$ cat config.mk
export PLATFORM = ihp-sg13g2
export DESIGN_NAME = combo_code_sender_flat
export DESIGN_NICKNAME = d
export VERILOG_FILES = /design/src/rtl/combo_code_sender_if.sv /design/src/rtl/combo_code_sender.sv /design/src/flat_wrapper.sv
export SDC_FILE = /design/constraint.sdc
export NUM_CORES = 1
export LEC_CHECK = 0
export ABC_AREA = 0
export BUFFER_PORTS_ARGS = -buffer_cell sg13g2_buf_2
export CORE_AREA = 25 25 88 91
export CTS_CLUSTER_DIAMETER = 200
export DETAILED_ROUTE_END_ITERATION = 16
export DIE_AREA = 0 0 113 116
export PLACE_DENSITY = 0.64
export SYNTH_ARGS = -nofsm -noshare
export SYNTH_HDL_FRONTEND = slang
export SYNTH_SLANG_ARGS = --single-unit
$ cat constraint.sdc
create_clock -name clock -period 1.1 [get_ports clock]
set_clock_uncertainty 0.05 [all_clocks]
set_input_delay 0.055 -clock clock [delete_from_list [all_inputs] [get_ports clock]]
set_output_delay 0.055 -clock clock [all_outputs]
set_load 0.02 [all_outputs]
$ cat src/rtl/combo_code_sender_if.sv
// A/B nibble-pair bus between the code sender and the combination checker.
// master: the sender (drives A/B, busy, done; receives start/abort).
// slave : the controller/checker side (drives start/abort; observes the rest).
//   start  request to send the programmed code
//   abort  synchronous abort back to idle
//   A, B   checker digits (4 bits each)
//   busy   sender is mid-sequence
//   done   one-cycle pulse on normal completion
interface combo_code_sender_if;
  logic       start;
  logic       abort;
  logic [3:0] A;
  logic [3:0] B;
  logic       busy;
  logic       done;

  modport master (
    input  start,
    input  abort,
    output A,
    output B,
    output busy,
    output done
  );

  modport slave (
    output start,
    output abort,
    input  A,
    input  B,
    input  busy,
    input  done
  );
endinterface

$ cat src/rtl/combo_code_sender.sv
// combo_code_sender: drives a programmed three-pair code onto the A/B bus of
// the combination checker, holds the last pair so the checker shows its
// verdict, then returns the bus to 0/0 so the checker restarts.
//
// Ports:
//   clock    rising-edge clock
//   reset    asynchronous, active-high reset
//   corrupt  (only with COMBO_CODE_SENDER_CORRUPT_EN) flips B[0] of the third
//            pair; sampled on the start edge and held for the whole sequence
//   bus      combo_code_sender_if.master: start/abort in; A, B, busy, done out
//   step     current pair index 0..2; 3 in HOLD/DONE/IDLE
//   HS       active-low 7-segment digit showing step ("-" for 3)
//
// Optional feature macro: COMBO_CODE_SENDER_CORRUPT_EN.
// All outputs are registered; they are computed from the next state.
module combo_code_sender #(
  parameter logic [7:0]  CODE0       = 8'h28,
  parameter logic [7:0]  CODE1       = 8'h19,
  parameter logic [7:0]  CODE2       = 8'h96,
  parameter int unsigned STEP_CYCLES = 1,
  parameter int unsigned HOLD_CYCLES = 4
) (
  input  logic                       clock,
  input  logic                       reset,
`ifdef COMBO_CODE_SENDER_CORRUPT_EN
  input  logic                       corrupt,
`endif
  combo_code_sender_if.master        bus,
  output logic [1:0]                 step,
  output logic [6:0]                 HS
);

  // Zero-length parameters are treated as one cycle.
  localparam int unsigned StepEff = (STEP_CYCLES == 0) ? 1 : STEP_CYCLES;
  localparam int unsigned HoldEff = (HOLD_CYCLES == 0) ? 1 : HOLD_CYCLES;
  localparam int unsigned MaxCyc  = (StepEff > HoldEff) ? StepEff : HoldEff;
  localparam int unsigned CntW    = (MaxCyc < 2) ? 1 : $clog2(MaxCyc);

  localparam logic [CntW-1:0] StepLoad = CntW'(StepEff - 1);
  localparam logic [CntW-1:0] HoldLoad = CntW'(HoldEff - 1);

  typedef enum logic [2:0] {
    StIdle,
    StSend0,
    StSend1,
    StSend2,
    StHold,
    StDone
  } state_e;

  state_e          state_q, state_d;
  logic [CntW-1:0] cnt_q, cnt_d;
  logic            corrupt_q, corrupt_d;
  logic [3:0]      a_q, a_d;
  logic [3:0]      b_q, b_d;
  logic            busy_q, busy_d;
  logic            done_q, done_d;
  logic [1:0]      step_q, step_d;
  logic [6:0]      hs_q, hs_d;
  logic [3:0]      b_last;

  logic corrupt_in;
`ifdef COMBO_CODE_SENDER_CORRUPT_EN
  assign corrupt_in = corrupt;
`else
  assign corrupt_in = 1'b0;
`endif

  // Third pair's B digit, optionally with bit 0 flipped for negative tests.
  assign b_last = CODE2[3:0] ^ {3'b000, corrupt_q};

  // Next-state logic.
  always_comb begin
    state_d   = state_q;
    cnt_d     = cnt_q;
    corrupt_d = corrupt_q;
    if (bus.abort) begin
      state_d = StIdle;
      cnt_d   = '0;
    end else begin
      unique case (state_q)
        StIdle: begin
          if (bus.start) begin
            state_d   = StSend0;
            cnt_d     = StepLoad;
            corrupt_d = corrupt_in;
          end
        end
        StSend0: begin
          if (cnt_q == '0) begin
            state_d = StSend1;
            cnt_d   = StepLoad;
          end else begin
            cnt_d = cnt_q - 1'b1;
          end
        end
        StSend1: begin
          if (cnt_q == '0) begin
            state_d = StSend2;
            cnt_d   = StepLoad;
          end else begin
            cnt_d = cnt_q - 1'b1;
          end
        end
        StSend2: begin
          if (cnt_q == '0) begin
            state_d = StHold;
            cnt_d   = HoldLoad;
          end else begin
            cnt_d = cnt_q - 1'b1;
          end
        end
        StHold: begin
          if (cnt_q == '0) begin
            state_d = StDone;
          end else begin
            cnt_d = cnt_q - 1'b1;
          end
        end
        StDone: begin
          state_d = StIdle;
          cnt_d   = '0;
        end
        default: begin
          state_d = StIdle;
          cnt_d   = '0;
        end
      endcase
    end
  end

  // Output values for the state being entered; registered below.
  always_comb begin
    a_d    = 4'h0;
    b_d    = 4'h0;
    busy_d = 1'b1;
    done_d = 1'b0;
    step_d = 2'd3;
    unique case (state_d)
      StIdle: busy_d = 1'b0;
      StSend0: begin
        a_d    = CODE0[7:4];
        b_d    = CODE0[3:0];
        step_d = 2'd0;
      end
      StSend1: begin
        a_d    = CODE1[7:4];
        b_d    = CODE1[3:0];
        step_d = 2'd1;
      end
      StSend2: begin
        a_d    = CODE2[7:4];
        b_d    = b_last;
        step_d = 2'd2;
      end
      StHold: begin
        a_d = CODE2[7:4];
        b_d = b_last;
      end
      StDone:  done_d = 1'b1;
      default: busy_d = 1'b0;
    endcase
  end

  // Digit decode, then inverted for the active-low display.
  always_comb begin
    hs_d = ~7'h40;
    unique case (step_d)
      2'd0:    hs_d = ~7'h3F;
      2'd1:    hs_d = ~7'h06;
      2'd2:    hs_d = ~7'h5B;
      default: hs_d = ~7'h40;
    endcase
  end

  always_ff @(posedge clock or posedge reset) begin
    if (reset) begin
      state_q   <= StIdle;
      cnt_q     <= '0;
      corrupt_q <= 1'b0;
      a_q       <= 4'h0;
      b_q       <= 4'h0;
      busy_q    <= 1'b0;
      done_q    <= 1'b0;
      step_q    <= 2'd3;
      hs_q      <= ~7'h40;
    end else begin
      state_q   <= state_d;
      cnt_q     <= cnt_d;
      corrupt_q <= corrupt_d;
      a_q       <= a_d;
      b_q       <= b_d;
      busy_q    <= busy_d;
      done_q    <= done_d;
      step_q    <= step_d;
      hs_q      <= hs_d;
    end
  end

  assign bus.A    = a_q;
  assign bus.B    = b_q;
  assign bus.busy = busy_q;
  assign bus.done = done_q;
  assign step     = step_q;
  assign HS       = hs_q;

endmodule

$ cat src/flat_wrapper.sv
// flat-port wrapper written by rule: the top's interface ports become plain ports
module combo_code_sender_flat 
#(
  parameter logic [7:0]  CODE0       = 8'h28,
  parameter logic [7:0]  CODE1       = 8'h19,
  parameter logic [7:0]  CODE2       = 8'h96,
  parameter int unsigned STEP_CYCLES = 1,
  parameter int unsigned HOLD_CYCLES = 4
)
  (clock, reset, step, HS, bus_start, bus_abort, bus_A, bus_B, bus_busy, bus_done);
  combo_code_sender_if bus_i ();
  input  logic clock;
  input  logic reset;
  output logic [1:0] step;
  output logic [6:0] HS;
  input wire logic [$bits(bus_i.start)-1:0] bus_start;
  input wire logic [$bits(bus_i.abort)-1:0] bus_abort;
  output wire logic [$bits(bus_i.A)-1:0] bus_A;
  output wire logic [$bits(bus_i.B)-1:0] bus_B;
  output wire logic [$bits(bus_i.busy)-1:0] bus_busy;
  output wire logic [$bits(bus_i.done)-1:0] bus_done;
  assign bus_i.start = bus_start;
  assign bus_i.abort = bus_abort;
  assign bus_A = bus_i.A;
  assign bus_B = bus_i.B;
  assign bus_busy = bus_i.busy;
  assign bus_done = bus_i.done;
  combo_code_sender #(.CODE0(CODE0), .CODE1(CODE1), .CODE2(CODE2), .STEP_CYCLES(STEP_CYCLES), .HOLD_CYCLES(HOLD_CYCLES)) u_core (.clock(clock), .reset(reset), .bus(bus_i), .step(step), .HS(HS));
endmodule
Word level (Yosys, flattened, before mapping). Index checks and enable logic that the tools add are counted. W data, S select, Z words.

Add/subtract/negate cells: 1. Eq/ne operators: 13. Muxes and demuxes: 19. Reductions and logical operators: 7.

Operator list (count): $pmux W4 S3 (2); $pmux W7 S3 (1); $mux W3 (6); $pmux W3 S5 (1); $eq A3 B2 Y1 const B (4); $mux W2 (5); $eq A3 B3 Y1 const B (3); $pmux W2 S4 (1); $eq A3 B1 Y1 const B (2); $ne A3 B3 Y1 const B (2); $pmux W2 S3 (1); $reduce_or A5 Y1 (1); $logic_not A2 Y1 (2); $reduce_or A2 Y1 (2); $logic_not A3 Y1 (1); $eq A2 B1 Y1 const B (1); $eq A2 B2 Y1 const B (1); $mux W1 (2); $reduce_and A2 Y1 (1); $sub A2 B1 Y2 const B (1).

Register bits: 24. Input bits: 4. Output and inout port bits: 19.

Logic depth before layout (Yosys ltp). Gate-level depths: netlist (run 1).

Depth after elaboration: 8. Mapped depth: 5.

Worst setup path after synthesis (run 1). No wires, ideal clock.

Path kind: register to register. Start point: register u_core.cnt_q[0]. End point: register u_core.cnt_q[1]. Setup time: 0.122 ns. Arrival: 0.604 ns. Slack: 0.324 ns. Cell stages (with the launch flop): 5. Cells stage by stage: dfrbpq_1 -> nor2_2 -> nand3_1 -> a21o_1 -> a21oi_1.

Longest elaborated chain between the ends: 4. Elaborated cells on any way between the ends: 9.

Ends and longest elaborated chain: start: declaration (RTL line combo_code_sender.sv:52) `logic [CntW-1:0] cnt_q, cnt_d;`; start signal: assignment (RTL line combo_code_sender.sv:189) `cnt_q <= cnt_d;`; $sub A2 B1 Y2 / $logic_not A2 Y1 (equally long branches); $mux W2, on equally long branches; $pmux W2 S4 (RTL line combo_code_sender.sv:81) `unique case (state_q)`; $mux W2 (RTL line combo_code_sender.sv:77) `if (bus.abort) begin`.

Parallel ways exist; a longest one is shown, timed or not. The select of a mux whose other input is x is not followed. A chain may end at the register's enable or synchronous reset.

Worst setup path after layout (run 1).
Start point: register u_core.state_q[1]. End point: register u_core.cnt_q[1].

Longest elaborated chain between the ends: 4. Elaborated cells on any way between the ends: 11.

Ends and longest elaborated chain: start: declaration (RTL line combo_code_sender.sv:51) `state_e state_q, state_d;`; start signal: assignment (RTL line combo_code_sender.sv:178) `state_q <= StIdle;`; start signal: assignment (RTL line combo_code_sender.sv:188) `state_q <= state_d;`; $eq A3 B1 Y1 / $eq A3 B2 Y1 (equally long branches) (RTL line combo_code_sender.sv:81); $reduce_or A2 Y1 (no line); $pmux W2 S4 (RTL line combo_code_sender.sv:81); $mux W2 (RTL line combo_code_sender.sv:77).

Parallel ways exist; a longest one is shown, timed or not.

==> results.py, run 1 <==
metrics = {
    "drt": {
        "vias": 576,
        "postRouteAntennaNets": 0,
        "wl_per_cell_um": 23.28,
        "drt-vias-per-instance": 5.486,
        "wl_metal3_mm": 1.045,
        "drt_wl_total_mm": 2.444,
        "dr.max_layer_used": "Metal4",
        "firstDrtPassIters": 3,
        "drc_errors": 0,
        "wl_metal2_mm": 1.377,
        "dr_wl_metal4_um": 20,
        "drt_iter0_markers": 40,
    },
    "yosys": {
        "synth_area_sq_um": 1408,
        "avgSynthCellArea_sq_um": 16.56,
        "ys_ff_latch": 16,
        "synthCells": 85,
        "ys_seq_area_frac": 0.5567,
        "syn_nets": 89,
        "ys_warn_count": 1,
        "synth_cell_types": 25,
    },
    "final_layout": {
        "diodes": 0,
        "synthToLayoutAreaGrowth_pct": 12.50,
        "seqCellArea_sq_um": 783.8,
        "multi_input_area_sq_um": 460.9,
        "final_core_util": 0.3950,
        "drive_gt1_frac": 0.2857,
        "fillers": 262,
        "fin_nets": 111,
    },
    "job": {
        "max_cap_violations": 0,
    },
    "global_route": {
        "grt_use_total": 0.02826,
        "grt_overflow": 0,
        "antenna_found_initial": 0,
        "grt_pass1_wl_mm": 3.873,
        "first_global_vias": 602,
        "grt_max_degree": 9,
    },
    "setup_path": {
        "worst_ep_arrival_time_ps": 940,
        "path_buf_inv": 1,
        "path_cells": "buf_1 -> nand3_1 -> a21o_1 -> a21oi_1",
        "cpPeakStageDelay_ps": 250,
        "critical_path_required_ps": 1100,
        "critical_path.max_fanout": 6,
        "crit_path_start_kind": "register",
        "critPathKind": "reg2reg",
        "cp-end-kind": "register",
        "critical_path.top_delay_family": "flip-flops",
        "slowest_stage": "dfrbpq_1",
    },
    "cts": {
        "clock_path_buffers": 2,
        "cts_tree": "done",
        "clock-sinks": 16,
        "clkLatencyLatePin_ps": 180,
        "root_buffer": "buf_2",
        "numCtsBuffers": 5,
        "cts.clk_slew.worst_paths_ps": 50,
        "h-tree-depth": 2,
        "cts_resized": 0,
    },
    "power_and_ir_drop": {
        "total_power_mw": 1.386,
        "power_frac_seq": 0.659,
        "combPwrFrac": 0.196,
        "pwr-share-clk": 0.145,
        "switchingPower_mw": 0.3037,
        "power_density_nw_per_um2": 874.9,
        "leakagePower_nw": 156.6,
        "ir_drop_mv": 2.845,
        "switching_share": 0.2191,
        "intPower_mw": 1.082,
    },
    "sta": {
        "fmax_mhz": 1072,
        "timing.hold.ws_ps": 107.1,
        "slew_violations": 0,
        "worstMarginPinSlew_ps": 261.9,
        "period_needed_ps": 932.6,
        "tns_ps": 0,
        "hold_viol": 0,
        "slew_headroom": 0.8956,
        "setup_ws_ps": 167.4,
        "rsz0062_at_grt": "no",
        "post-route-period-util": 0.8478,
        "setup_viol_count_final": 0,
        "fanout_violations": 0,
    },
    "floorplan": {
        "dieArea_sq_um": 13110,
        "start_util": 0.3511,
        "die_width_um": 113,
        "die_y_um": 116,
        "rows": 17,
        "io_pins": 23,
        "tap_cells": 0,
        "core_area_sq_um": 4010,
    },
    "placement": {
        "dpl_worst_slack_ps": 196.2,
        "io_buffers": 21,
        "routabilityCongestion": 0.5115,
        "dp_hpwl_mm": 1.961,
    },
    "run_status": {
        "status": "completed",
    },
    "min_path": {
        "min_path_type": "in2reg",
    },
}
cell usage after synthesis:
library cell  count  area [sq um]
dfrbpq_1         16         783.8
buf_1             9         65.32
a21oi_1           8         72.58
inv_1             8         43.55
nand3_1           6         54.43
o21ai_1           6         54.43
nand2_1           5         36.29
nor2_1            4         29.03
nor3_1            4         36.29
nand3b_1          2         25.40
nor2_2            2         21.77
or2_1             2         18.14
a21o_1            1         12.70
and2_1            1         9.072
buf_2             1         9.072
buf_4             1         14.52
buf_8             1         23.59
mux2_2            1         19.96
nand2b_1          1         9.072
nor2b_1           1         9.072
or2_2             1         10.89
or3_1             1         12.70
or4_1             1         14.52
tielo             1         7.258
xnor2_1           1         14.52
worst paths after layout:
path | start | to | slack, ps | depth (start not counted)
worst max-delay path | u_core.state_q[1] | u_core.cnt_q[1] | 170 | 4
worst min-delay path | bus_start | u_core.cnt_q[1] | 110 | 4
worst max register to register | u_core.state_q[1] | u_core.cnt_q[1] | 170 | 4
worst min register to register | u_core.cnt_q[1] | u_core.cnt_q[1] | 330 | 2
max in group asynchronous | reset | u_core.cnt_q[0] | 690 | 3
min in group asynchronous | reset | u_core.step[0] | 260 | 3
state kept, by name, summed over array words and instances, names as in the netlist:
| name | flops |
|---|---|
| u_core.bus.A | 2 |
| u_core.step | 2 |
| u_core.bus.done | 1 |
| u_core.state_q | 3 |
| u_core.cnt_q | 2 |
| u_core.HS | 3 |
| u_core.bus.B | 2 |
| u_core.bus.busy | 1 |
power groups by stage:
| stage | Sequential (mW) | Clock, mW | Combinational [mW] |
|---|---|---|---|
| 5_1_grt | 0.918 | 0.235 | 0.302 |
| 2_1_floorplan | 0.926 | 0 | 0.195 |
| 3_3_place_gp | 0.922 | 0 | 0.270 |
| 6_report | 0.914 | 0.201 | 0.272 |
| 4_1_cts | 0.913 | 0.212 | 0.277 |
| 3_5_place_dp | 0.924 | 0 | 0.273 |
metal layers:
| layer | up-vias | track usage |
|---|---|---|
| Metal1 | 322 | - |
| Metal2 | 248 | 0.07489 |
| Metal3 | 6 | 0.04143 |
| Metal4 | 0 | 0 |
| Metal5 | - | 0 |
cells in the final DEF, fill, tap and decap left out, drive strengths merged:
master	n
nand3	6
nand3b	2
and2	1
inv	8
nor2b	1
mux2	1
dlygate4sd3	1
o21ai	6
nand2b	1
dfrbpq	16
a21o	1
a21oi	8
xnor2	1
nor2	6
buf	31
or3	1
nand2	5
tielo	1
or2	3
or4	1
nor3	4
through the flow:
step,instances,cell area (sq um)
floorplan,85,1408
global placement,99,1522
detailed placement,99,1522
CTS,105,1584
global route,105,1584
finish,105,1584
worst register-to-register path, stage by stage, from the launching register on:
cell and delay (ps):
dfrbpq_1 250, buf_1 150, nand3_1 140, a21o_1 150, a21oi_1 70
final cells by class:
| type | instances | share of cell area |
|---|---|---|
| flip-flops and latches | 16 | 0.4948 |
| multi-input cells | 48 | 0.2910 |
| repair buffers | 27 | 0.1535 |
| clock buffers | 5 | 0.02864 |
| tie cells | 1 | 0.004582 |
| inverters | 8 | 0.02749 |
logic make-up after synthesis:
family,after synthesis,share of synthesized area
XOR/XNOR,1,0.01031
other,1,0.005155
buffers and inverters,20,0.1108
multiplexers,1,0.01418
AND/OR/NAND/NOR,31,0.2036
flip-flops,16,0.5567
AO/OA/AOI/OAI,15,0.09923
what timing repair did:
| item | CTS | global route |
|---|---|---|
| setup buffers | 0 | 0 |
| endpoints found under the hold margin | 4 | 0 |
| hold buffers | 1 | 0 |
Power figures use the tool's default switching activity.
==> run 2, diff against run 1 <==
- PLACE_DENSITY: 0.64 -> 0.66
- clock period: 1.1 -> 0.8 ns (I/O delays scaled with it)
==> results.py, run 2 (synthesis gave the netlist of run 1 again) <==
metrics = {
    "cts": {
        "cts.clk_slew.worst_paths_ps": 50,
        "root_buffer": "buf_2",
        "h-tree-depth": 2,
        "clkLatencyLatePin_ps": 190,
        "numCtsBuffers": 5,
        "cts_tree": "done",
        "clock_path_buffers": 2,
        "clock-sinks": 16,
    },
    "sta": {
        "period_needed_ps": 856.6,
        "setup_ws_ps": -56.65,
        "slew_violations": 0,
        "hold_viol": 4,
        "setup_viol_count_final": 9,
        "worstMarginPinSlew_ps": 187.6,
        "timing.hold.ws_ps": -23.82,
        "fmax_mhz": 1167,
        "slew_headroom": 0.9252,
        "post-route-period-util": 1.071,
        "fanout_violations": 0,
        "rsz0062_at_grt": "yes",
    },
    "setup_path": {
        "ff2ff_path_depth": 4,
        "critical_path_required_ps": 810,
        "r2r-end": "u_core.state_q[2]",
        "startpoint": "u_core.cnt_q[1]",
        "reg2reg_slack_ps": -60,
        "critPathKind": "reg2reg",
        "critPathCapture": "u_core.state_q[2]",
        "critical_path.max_fanout": 4,
        "worstReg2RegStart": "u_core.cnt_q[1]",
        "worst_ep_arrival_time_ps": 870,
        "cp-end-kind": "register",
        "crit_path_start_kind": "register",
    },
    "power_and_ir_drop": {
        "pwr-share-clk": 0.143,
        "intPower_mw": 1.554,
        "power_frac_seq": 0.621,
        "switching_share": 0.2340,
        "power_density_nw_per_um2": 1146,
        "switchingPower_mw": 0.4748,
        "ir_drop_mv": 8.755,
        "combPwrFrac": 0.236,
        "leakagePower_nw": 147.7,
    },
    "floorplan": {
        "rows": 17,
        "io_pins": 23,
        "tap_cells": 0,
        "die_width_um": 113,
        "die_y_um": 116,
        "start_util": 0.3511,
        "core_area_sq_um": 4010,
        "dieArea_sq_um": 13110,
    },
    "placement": {
        "io_buffers": 21,
        "routabilityCongestion": 0.5281,
        "placed_cells": 108,
        "dp_hpwl_mm": 2.176,
    },
    "global_route": {
        "grt_max_degree": 9,
        "first_global_vias": 619,
        "grt_overflow": 0,
        "antenna_found_initial": 0,
        "grt_use_total": 0.03123,
        "grt_pass1_wl_mm": 4.269,
    },
    "run_status": {
        "violations": "negative hold slack, negative setup slack",
        "status": "finished, violations left",
    },
    "final_layout": {
        "most-common-layout-cells": "32 x buf_2, 14 x buf_1, 11 x dfrbpq_1",
        "synthToLayoutAreaGrowth_pct": 25.77,
        "drive_gt1_frac": 0.4333,
        "diodes": 0,
        "stdcell_count": 120,
        "fin_nets": 126,
        "layout_commonest_cell": "buf_2",
    },
    "min_path": {
        "min_path_type": "in2reg",
    },
    "drt": {
        "drc_errors": 0,
        "drt_wl_total_mm": 2.875,
        "postRouteAntennaNets": 0,
        "firstDrtPassIters": 4,
        "drt_iter0_markers": 46,
        "wl_per_cell_um": 23.96,
        "vias": 673,
        "drt-vias-per-instance": 5.608,
    },
    "job": {
        "max_cap_violations": 0,
    },
}
==> run 2: area by class of cell <==
| class | count | area [sq um] |
|---|---|---|
| tie | 1 | 7.258 |
| sequential | 16 | 792.9 |
| clock buffer | 5 | 45.36 |
| inverter | 8 | 45.36 |
| timing repair buffer | 42 | 370.1 |
| multi-input combinational | 48 | 509.8 |
| fill | 254 | 2239 |
==> run 2: through the flow <==
stage	instance area, sq um	setup slack (ps)	setup TNS [ps]	power, mW	utilization
final	1771	-56.65	-162.9	2.029	0.4416
after global routing	1771	-115.5	-809.0	2.145	0.4416
after CTS	1660	-39.11	-97.24	1.974	0.4140
after detailed placement	1591	-56.25	-144.1	1.678	0.3968
after global placement	1591	-35.35	-67.78	1.665	0.3968
after floorplan	1408	24.19	0	1.542	-
==> run 2: how the worst min path moves through the flow <==
stage               from                 to  slack (ps)  depth (start not counted)
4_1_cts        bus_abort    u_core.cnt_q[1]         -30                          2
6_report       bus_abort    u_core.cnt_q[1]         -20                          2
3_3_place_gp   bus_abort  u_core.state_q[2]         170                          2
5_1_grt        bus_abort    u_core.cnt_q[1]         -40                          2
3_5_place_dp   bus_abort    u_core.cnt_q[1]         170                          2
2_1_floorplan  bus_abort    u_core.bus.B[2]          40                          1
==> run 2: metal layers <==
| metal | wire (um) | track usage | part of all wire |
|---|---|---|---|
| Metal5 | 0 | 0 | 0 |
| Metal4 | 70 | 0 | 0.024 |
| Metal3 | 1111 | 0.04283 | 0.39 |
| Metal2 | 1692 | 0.08650 | 0.59 |
==> run 2: worst max-delay path, cell delays in order (launching register included) <==
cell and delay [ps]:
dfrbpq_2 210, nor2_2 90, nand3_1 140, o21ai_1 120
nor2b_1 120
==> run 2: what timing repair did <==
item,in CTS,in global routing
pin swaps,5,9
hold endpoints to repair,4,4
gates resized for setup,5,15
cloned,0,0
setup endpoints to repair,9,16
setup buffers,2,7
==> run 2: power groups by stage <==
stage	Combinational [mW]	Clock (mW)	Sequential [mW]
final	0.479	0.291	1.26
after global routing	0.530	0.350	1.27
after detailed placement	0.408	0	1.27
after floorplan	0.268	0	1.27
after global placement	0.400	0	1.27
after CTS	0.417	0.299	1.26
==> run 3, diff against run 2 <==
- PLACE_DENSITY: 0.66 -> 0.64
- clock period: 0.8 -> 1 ns (I/O delays scaled with it)
==> results.py, run 3 (synthesis gave the netlist of run 1 again) <==
metrics = {
    "global_route": {
        "grt_max_degree": 9,
        "first_global_vias": 565,
        "grt_overflow": 0,
        "grt_use_total": 0.02763,
        "grt_pass1_wl_mm": 3.729,
        "antenna_found_initial": 0,
    },
    "placement": {
        "routabilityCongestion": 0.5114,
        "dp_hpwl_mm": 1.907,
        "io_buffers": 21,
        "placed_cells": 99,
    },
    "cts": {
        "cts.clk_slew.worst_paths_ps": 50,
        "postCtsSetupBuffers": 0,
        "h-tree-depth": 2,
        "numCtsBuffers": 5,
        "root_buffer": "buf_2",
        "clock-sinks": 16,
        "cts_tree": "done",
        "clkLatencyLatePin_ps": 180,
        "clock_path_buffers": 2,
    },
    "drt": {
        "postRouteAntennaNets": 0,
        "wl_per_cell_um": 22.64,
        "drt_wl_total_mm": 2.377,
        "drt_iter0_markers": 43,
        "vias": 570,
        "drc_errors": 0,
        "firstDrtPassIters": 4,
        "drt-vias-per-instance": 5.429,
    },
    "setup_path": {
        "critical_path_required_ps": 1010,
        "cp-end-kind": "register",
        "path_cells": "buf_2 -> nand3_1 -> a21o_1 -> a21oi_1",
        "cpPeakStageDelay_ps": 240,
        "crit_path_start_kind": "register",
        "worst_ep_arrival_time_ps": 890,
        "reg2reg_slack_ps": 110,
        "startpoint": "u_core.state_q[1]",
        "critical_path.max_fanout": 6,
        "ff2ff_path_depth": 4,
        "critPathCapture": "u_core.cnt_q[1]",
        "worstReg2RegStart": "u_core.state_q[1]",
        "critPathKind": "reg2reg",
        "r2r-end": "u_core.cnt_q[1]",
        "slowest_stage": "dfrbpq_1",
    },
    "sta": {
        "period_needed_ps": 887.6,
        "fanout_violations": 0,
        "slew_headroom": 0.9172,
        "setup_viol_count_final": 0,
        "hold_viol": 0,
        "rsz0062_at_grt": "no",
        "slew_violations": 0,
        "worstMarginPinSlew_ps": 207.7,
        "fmax_mhz": 1127,
        "post-route-period-util": 0.8876,
        "tns_ps": 0,
    },
    "min_path": {
        "min_path_type": "in2async",
    },
    "final_layout": {
        "final_core_util": 0.3955,
        "stdcell_count": 105,
        "synthToLayoutAreaGrowth_pct": 12.63,
        "most-common-layout-cells": "27 x buf_2, 16 x dfrbpq_1, 8 x inv_1, 8 x a21oi_1",
        "fin_nets": 111,
        "drive_gt1_frac": 0.2952,
        "fillers": 273,
        "layout_commonest_cell": "buf_2",
        "diodes": 0,
    },
    "run_status": {
        "status": "completed",
    },
    "job": {
        "max_cap_violations": 0,
    },
    "power_and_ir_drop": {
        "switchingPower_mw": 0.3338,
        "switching_share": 0.2187,
        "combPwrFrac": 0.196,
        "intPower_mw": 1.192,
        "pwr-share-clk": 0.146,
        "power_density_nw_per_um2": 962.2,
        "power_frac_seq": 0.658,
        "ir_drop_mv": 1.578,
        "leakagePower_nw": 154.7,
        "total_power_mw": 1.526,
    },
    "floorplan": {
        "io_pins": 23,
        "die_y_um": 116,
        "die_width_um": 113,
        "start_util": 0.3511,
        "dieArea_sq_um": 13110,
        "tap_cells": 0,
        "rows": 17,
        "core_area_sq_um": 4010,
    },
}
[run 3: cell types whose count changed in the layout (fill, tap and decap cells not counted), sizes merged]
cell / change
buf: -16
dlygate4sd3: +1
[run 3: worst min-delay path by stage]
stage	slack [ps]	to
2_1_floorplan	50	u_core.bus.B[2]
3_3_place_gp	170	u_core.state_q[2]
3_5_place_dp	180	u_core.state_q[2]
4_1_cts	70	u_core.step[0]
5_1_grt	60	u_core.step[0]
6_report	70	u_core.step[0]
[run 3: repair_timing]
item,CTS,global route
gates resized for setup,0,1
hold buffers,1,0
hold endpoints to repair,4,0
setup endpoints to repair,0,3
[run 3: through the flow]
stage               hold slack, ps  cell area, sq um  setup slack [ps]
CTS                          68.93              1584             71.94
global placement             174.5              1522             125.6
finish                       68.53              1586             112.4
detailed placement           178.5              1522             87.67
global route                 63.13              1586             2.974
floorplan                    52.72              1408             224.2
[run 3: area by class of cell]
class                      instances  area [sq um]  share of cell area
sequential                        16         783.8              0.4943
clock buffer                       5         45.36             0.02860
timing repair buffer              27         244.9              0.1545
tie                                1         7.258            0.004577
inverter                           8         43.55             0.02746
multi-input combinational         48         460.9              0.2906
[run 3: critical path: cells and delay by family, from the launching register on]
kind            cells  cell delay, ps
compound gates      2             220
buf+inv             1             140
flops               1             240
simple gates        1             130
[run 3: power groups by stage]
stage               Sequential, mW  Clock [mW]  Combinational [mW]
floorplan                     1.02           0               0.215
CTS                           1.00       0.231               0.305
global route                  1.01       0.256               0.332
global placement              1.01           0               0.298
finish                        1.00       0.223               0.300
detailed placement            1.02           0               0.300
[run 3: per-layer routing]
metal / up-vias / wire length, um / track usage
Metal1: 321 / - / -
Metal2: 243 / 1324 / 0.07243
Metal3: 6 / 1027 / 0.04115
Metal4: 0 / 26 / 0
Metal5: - / 0 / 0
